[src/rtl/servo_pulse_gen_pkg.sv]
// Shared types and 50 MHz timing defaults for the servo pulse generator and the motor-control stage.
package servo_pulse_gen_pkg;

  typedef enum logic [1:0] {
    IDLE  = 2'd0,
    BURST = 2'd1,
    GAP   = 2'd2
  } stateT;

  localparam int unsigned CNT_W_DEFAULT       = 21;
  localparam int unsigned NUM_W               = 10;

  // 20 ms frame and 2.5 ms high-time clamp at 50 MHz
  localparam int unsigned FRAME_CYCLES_50MHZ  = 1000000;
  localparam int unsigned MAX_HIGH_50MHZ      = 125000;

  // Continuous-rotation servo commands shared with motor control
  localparam int unsigned SERVO_NEUTRAL_50MHZ = 75000;
  localparam int unsigned SERVO_FORWARD_50MHZ = 100000;
  localparam int unsigned SERVO_REVERSE_50MHZ = 50000;

endpackage

[src/rtl/servo_pwm_channel.sv]
// One servo PWM line: registered compare of the next frame counter against the next high time.
module servo_pwm_channel #(
  parameter int unsigned CNT_W = 21
) (
  input  logic             iClk,
  input  logic             iRST,
  input  logic             iEnable,
  input  logic [CNT_W-1:0] iHi,
  input  logic [CNT_W-1:0] iFc,
  output logic             oPwm
);

  // Inputs are next-cycle values, so the flop output lines up with the frame counter register
  always_ff @(posedge iClk) begin
    if (iRST) begin
      oPwm <= 1'b0;
    end else begin
      oPwm <= iEnable && (iFc < iHi);
    end
  end

endmodule

[src/rtl/servo_pulse_gen.sv]
// Burst generator for the two tracked-robot servo PWM lines: N frames per command, then a rest gap.
module servo_pulse_gen
  import servo_pulse_gen_pkg::*;
#(
  parameter int unsigned FRAME_CYCLES = FRAME_CYCLES_50MHZ,
  parameter int unsigned MAX_HIGH     = MAX_HIGH_50MHZ,
  parameter int unsigned GAP_FRAMES   = 1,
  parameter int unsigned CNT_W        = CNT_W_DEFAULT
) (
  input  logic             iClk,
  input  logic             iRST,
  input  logic [CNT_W-1:0] iLeftMotor,
  input  logic [CNT_W-1:0] iRightMotor,
  input  logic [NUM_W-1:0] iNumPulses,
  input  logic             iHalt,
  output logic             oLeftPwm,
  output logic             oRightPwm,
  output logic             oBusy,
  output logic             oDone,
  output logic [NUM_W-1:0] oPulsesLeft
);

  localparam int unsigned GAP_W = (GAP_FRAMES > 1) ? $clog2(GAP_FRAMES) : 1;
  localparam logic [CNT_W-1:0] FRAME_LAST = CNT_W'(FRAME_CYCLES - 1);
  localparam logic [CNT_W-1:0] HIGH_CLAMP = CNT_W'(MAX_HIGH);
  localparam logic [GAP_W-1:0] GAP_LAST   = GAP_W'(GAP_FRAMES - 1);

  if ((longint'(FRAME_CYCLES) - 1) >= (longint'(1) << CNT_W)) begin : gFrameWidthCheck
    $error("FRAME_CYCLES-1 does not fit in CNT_W bits");
  end
  if (MAX_HIGH >= FRAME_CYCLES) begin : gClampCheck
    $error("MAX_HIGH must be below FRAME_CYCLES");
  end

  stateT            state;
  stateT            nextState;
  logic [CNT_W-1:0] fc;
  logic [CNT_W-1:0] fcNext;
  logic [CNT_W-1:0] hiL;
  logic [CNT_W-1:0] hiLNext;
  logic [CNT_W-1:0] hiR;
  logic [CNT_W-1:0] hiRNext;
  logic [NUM_W-1:0] cnt;
  logic [NUM_W-1:0] cntNext;
  logic [GAP_W-1:0] gapCnt;
  logic [GAP_W-1:0] gapCntNext;
  logic             finish;
  logic             frameEnd;
  logic             busyNext;
  logic             doneNext;
  logic             pwmEnable;

  assign frameEnd = (fc == FRAME_LAST);

  // State register
  always_ff @(posedge iClk) begin
    if (iRST) begin
      state <= IDLE;
    end else begin
      state <= nextState;
    end
  end

  // Next-state and datapath updates; halt overrides every state
  always_comb begin
    nextState  = state;
    fcNext     = fc;
    hiLNext    = hiL;
    hiRNext    = hiR;
    cntNext    = cnt;
    gapCntNext = gapCnt;
    finish     = 1'b0;
    if (iHalt) begin
      nextState  = IDLE;
      fcNext     = '0;
      cntNext    = '0;
      gapCntNext = '0;
    end else begin
      case (state)
        IDLE: begin
          if (iNumPulses != '0) begin
            nextState = BURST;
            fcNext    = '0;
            hiLNext   = (iLeftMotor  > HIGH_CLAMP) ? HIGH_CLAMP : iLeftMotor;
            hiRNext   = (iRightMotor > HIGH_CLAMP) ? HIGH_CLAMP : iRightMotor;
            cntNext   = iNumPulses;
          end
        end
        BURST: begin
          if (frameEnd) begin
            fcNext  = '0;
            cntNext = cnt - NUM_W'(1);
            if (cnt == NUM_W'(1)) begin
              gapCntNext = '0;
              if (GAP_FRAMES > 0) begin
                nextState = GAP;
              end else begin
                nextState = IDLE;
                finish    = 1'b1;
              end
            end
          end else begin
            fcNext = fc + CNT_W'(1);
          end
        end
        GAP: begin
          if (frameEnd) begin
            fcNext = '0;
            if (gapCnt == GAP_LAST) begin
              nextState  = IDLE;
              gapCntNext = '0;
              finish     = 1'b1;
            end else begin
              gapCntNext = gapCnt + GAP_W'(1);
            end
          end else begin
            fcNext = fc + CNT_W'(1);
          end
        end
        default: begin
          nextState = IDLE;
          fcNext    = '0;
          cntNext   = '0;
        end
      endcase
    end
  end

  // Next values of the registered status outputs
  always_comb begin
    busyNext  = 1'b0;
    doneNext  = 1'b0;
    pwmEnable = 1'b0;
    busyNext  = (nextState != IDLE);
    doneNext  = finish;
    pwmEnable = (nextState == BURST);
  end

  always_ff @(posedge iClk) begin
    if (iRST) begin
      fc          <= '0;
      hiL         <= '0;
      hiR         <= '0;
      cnt         <= '0;
      gapCnt      <= '0;
      oBusy       <= 1'b0;
      oDone       <= 1'b0;
    end else begin
      fc          <= fcNext;
      hiL         <= hiLNext;
      hiR         <= hiRNext;
      cnt         <= cntNext;
      gapCnt      <= gapCntNext;
      oBusy       <= busyNext;
      oDone       <= doneNext;
    end
  end

  assign oPulsesLeft = cnt;

  servo_pwm_channel #(
    .CNT_W (CNT_W)
  ) uLeft (
    .iClk    (iClk),
    .iRST    (iRST),
    .iEnable (pwmEnable),
    .iHi     (hiLNext),
    .iFc     (fcNext),
    .oPwm    (oLeftPwm)
  );

  servo_pwm_channel #(
    .CNT_W (CNT_W)
  ) uRight (
    .iClk    (iClk),
    .iRST    (iRST),
    .iEnable (pwmEnable),
    .iHi     (hiRNext),
    .iFc     (fcNext),
    .oPwm    (oRightPwm)
  );

endmodule

[config.mk]
export PLATFORM = ihp-sg13g2
export DESIGN_NAME = servo_pulse_gen
export DESIGN_NICKNAME = d
export VERILOG_FILES = /design/src/rtl/servo_pulse_gen_pkg.sv /design/src/rtl/servo_pwm_channel.sv /design/src/rtl/servo_pulse_gen.sv
export SDC_FILE = /design/constraint.sdc
export NUM_CORES = 1
export LEC_CHECK = 0
export BUFFER_PORTS_ARGS = -buffer_cell sg13g2_buf_2
export CAP_MARGIN = 20
export CORE_UTILIZATION = 55
export CTS_CLUSTER_SIZE = 8
export DETAILED_ROUTE_END_ITERATION = 6
export GPL_TIMING_DRIVEN = 0
export PLACE_DENSITY_LB_ADDON = 0.12
export SYNTH_ARGS = -nofsm -noshare
export SYNTH_HDL_FRONTEND = slang
export SYNTH_SLANG_ARGS = --single-unit
[constraint.sdc]
create_clock -name iClk -period 5 [get_ports iClk]
set_input_delay 0.25 -clock iClk [delete_from_list [all_inputs] [get_ports iClk]]
set_output_delay 0.25 -clock iClk [all_outputs]
set_load 0.02 [all_outputs]
==> results_dict.tcl <==
set metrics [dict create \
    status "complete, but fails checks" \
    violations "max-fanout violations" \
    grt_usage 0.117 \
    syn_to_final_growth_pct 17.8 \
    cts-root-buf "buf_4" \
    dieArea_um2 29200 \
    final_hold_viol_count 0 \
    finish.instance_area_um2 12000 \
    fin_tns_setup_ns 0 \
    grt_pass1_vias 5837 \
    fillers 948 \
    final_cell_mix "nor2_1 (84), dfrbpq_1 (79), tiehi (79), buf_2 (78), buf_1 (68)" \
    drtIter0Drc 499 \
    layout_commonest_cell "nor2_1" \
    cp.required_ns 5.21 \
    placedInstanceArea_um2 11600 \
    drtAntennaViolNets 0 \
    cts_setup_buffers 0 \
    end_kind "register" \
    vias 6063 \
    tap_cells 0 \
    dp.cells 904 \
    synth.ff_latch_count 79 \
    cp_slowest_cell "a221oi_1" \
    syn_area_um2 10200 \
    hold_buffers 0 \
    p_leak_nw 422 \
    fmax_mhz 367 \
    synth.distinct_cells 33 \
    nets 978 \
    ioPinCount 69 \
    initial_core_util 0.568 \
    clk_pin_slew_ns 0.03 \
    cts.sink_count 79 \
    layoutNonFillerInstCount 922 \
    yosysWarnings 1 \
    cp.arrival_ns 2.93 \
    min-delay-path-class "in -> reg" \
    cts_resized 0 \
    synth_area_per_cell_um2 14.0 \
    rsz0062_at_grt "false" \
    slew_viol_final 0 \
    crit_path_start_kind "register" \
    cp_max_fo 8 \
    worstSkewPairLatency_ns 0.34 \
    clk_path_buf_depth 2 \
    dr.pass1.iters 5 \
    cts_max_level 4 \
    worstMarginPinSlew_ns 0.428 \
    antenna_cells 0 \
    netlist_instances 726 \
    portBuffers 66 \
    antenna_found_initial 0 \
    post-route-util 0.669 \
    cts_tree "done" \
    place_congestion 0.562 \
    grt_overflow 0 \
    cp_cell_sequence "buf_4 > buf_1 > xnor2_1 > buf_2 > buf_1 > nor2_1 > buf_2 > buf_1 > a221oi_1 > and3_1 > a221oi_1 > and4_1 > a221oi_1 > o21ai_1 > and2_1 > o21ai_1" \
    grt_pass1_wl_mm 38.4 \
    place_hpwl_mm 19.8 \
    slowest_delay_ns 0.41 \
    critical_path_class "reg -> reg" \
    finClkSkew_ns 0.00747 \
    die_y_um 171 \
    drv_fanout 1 \
    rows 35 \
    wirelength_mm 24.4 \
    yosysSeqAreaShare 0.381 \
    post_drt_wl_per_cell_um 26.4 \
    multi_input_area_um2 5490 \
    cap_violations 0 \
    min_period_over_period 0.546 \
    drive_above_1_share 0.124 \
    numCtsBuffers 17 \
    ir_drop_v 0.00181 \
    coreArea_um2 17900 \
    ff_latch_area_um2 3870 \
    drcViolationCount 0 \
    via_per_inst 6.58 \
    grt_start_max_net_pins 17 \
    slew_headroom 0.829 \
    power.density_nw_per_um2 120 \
    die_w_um 171 \
    setup_viol 0 \
    fin_crit_ns 2.73 \
]
==> state kept, by name (all words and copies together), names as in the netlist <==
name         cells
uRight.oPwm      1
state            2
hiL             21
uLeft.oPwm       1
hiR             21
oDone            1
fc              21
oPulsesLeft     10
oBusy            1
==> per-stage QoR <==
stage | setup slack [ns] | hold slack [ns] | power (mW)
final | 2.27 | 0.103 | 1.43
after global routing | 1.99 | 0.0760 | 1.49
after CTS | 2.26 | 0.0874 | 1.44
after detailed placement | 2.28 | 0.285 | 1.03
after global placement | 2.61 | 0.276 | 1.02
after floorplan | 3.09 | 0.260 | 0.971
==> layer usage <==
layer	routed length (um)	GRT usage
Metal4	2620	0.0131
Metal2	11300	0.294
Metal5	66	0
Metal3	10400	0.174
==> logic make-up (layout without fill, tap and decap cells) <==
group                  after synthesis  after routing  synth area share
AND/OR/NAND/NOR                    354            354             0.323
AO/OA/AOI/OAI                      173            173             0.179
buffers and inverters               95            213            0.0782
flip-flops                          79             79             0.381
XOR/XNOR                            13             13            0.0186
multiplexers                        11             11            0.0196
other                                1             79          0.000714
==> cell usage after synthesis <==
master,instances,area [um2]
a21o_1,16,203
o21ai_1,54,490
nor3_1,40,363
a21oi_1,48,435
nand3b_1,6,76.2
nor2_1,84,610
tiehi,1,7.26
buf_4,5,72.6
inv_1,37,201
buf_1,34,247
nor2b_1,27,245
xnor2_1,10,145
or3_1,4,50.8
nand2_1,39,283
nor3_2,2,32.7
and2_1,22,200
a221oi_1,24,348
buf_2,12,109
nand4_1,16,174
xor2_1,3,43.5
or2_1,14,127
a22oi_1,30,325
dfrbpq_1,79,3870
nor4_1,19,207
nand3_1,28,254
nor4_2,4,87.1
nand2b_1,21,191
and3_1,10,127
buf_8,7,165
mux2_1,11,200
a21oi_2,1,14.5
and4_1,9,131
or4_1,9,131
==> path summary, 6_finish.rpt <==
kind / from / end / slack [ns] / cells past startpoint
setup / recovery: state[0]$_SDFF_PP0_ / uRight.oPwm$_SDFF_PP0_ / 2.27 / 16
hold / removal: iRightMotor[0] / hiR[0]$_SDFF_PP0_ / 0.10 / 3
setup reg to reg: state[0]$_SDFF_PP0_ / uRight.oPwm$_SDFF_PP0_ / 2.27 / 16
hold reg to reg: hiR[0]$_SDFF_PP0_ / hiR[0]$_SDFF_PP0_ / 0.29 / 2
==> where the power goes <==
group / switching, mW / internal (mW) / total (mW)
clock: 0.170 / 0.242 / 0.412
combinational: 0.0878 / 0.0556 / 0.144
sequential: 0.00513 / 0.873 / 0.878
==> layout make-up <==
| class | count | area share |
|---|---|---|
| sequential | 79 | 0.323 |
| clock buffer | 17 | 0.0327 |
| buffer | 58 | 0.0495 |
| tie | 79 | 0.0479 |
| inverter | 37 | 0.0168 |
| clock inverter | 1 | 0.000455 |
| timing repair buffer | 100 | 0.0706 |
| multi-input combinational | 551 | 0.459 |
==> critical path: cells and delay by family (launching register included) <==
family                 cells  cell delay (ns)
XOR/XNOR                   1             0.14
AND/OR/NAND/NOR            4             0.53
buffers and inverters      6             0.85
AO/OA/AOI/OAI              5             0.87
flip-flops                 1             0.20
(Power assumes the default switching activity.)
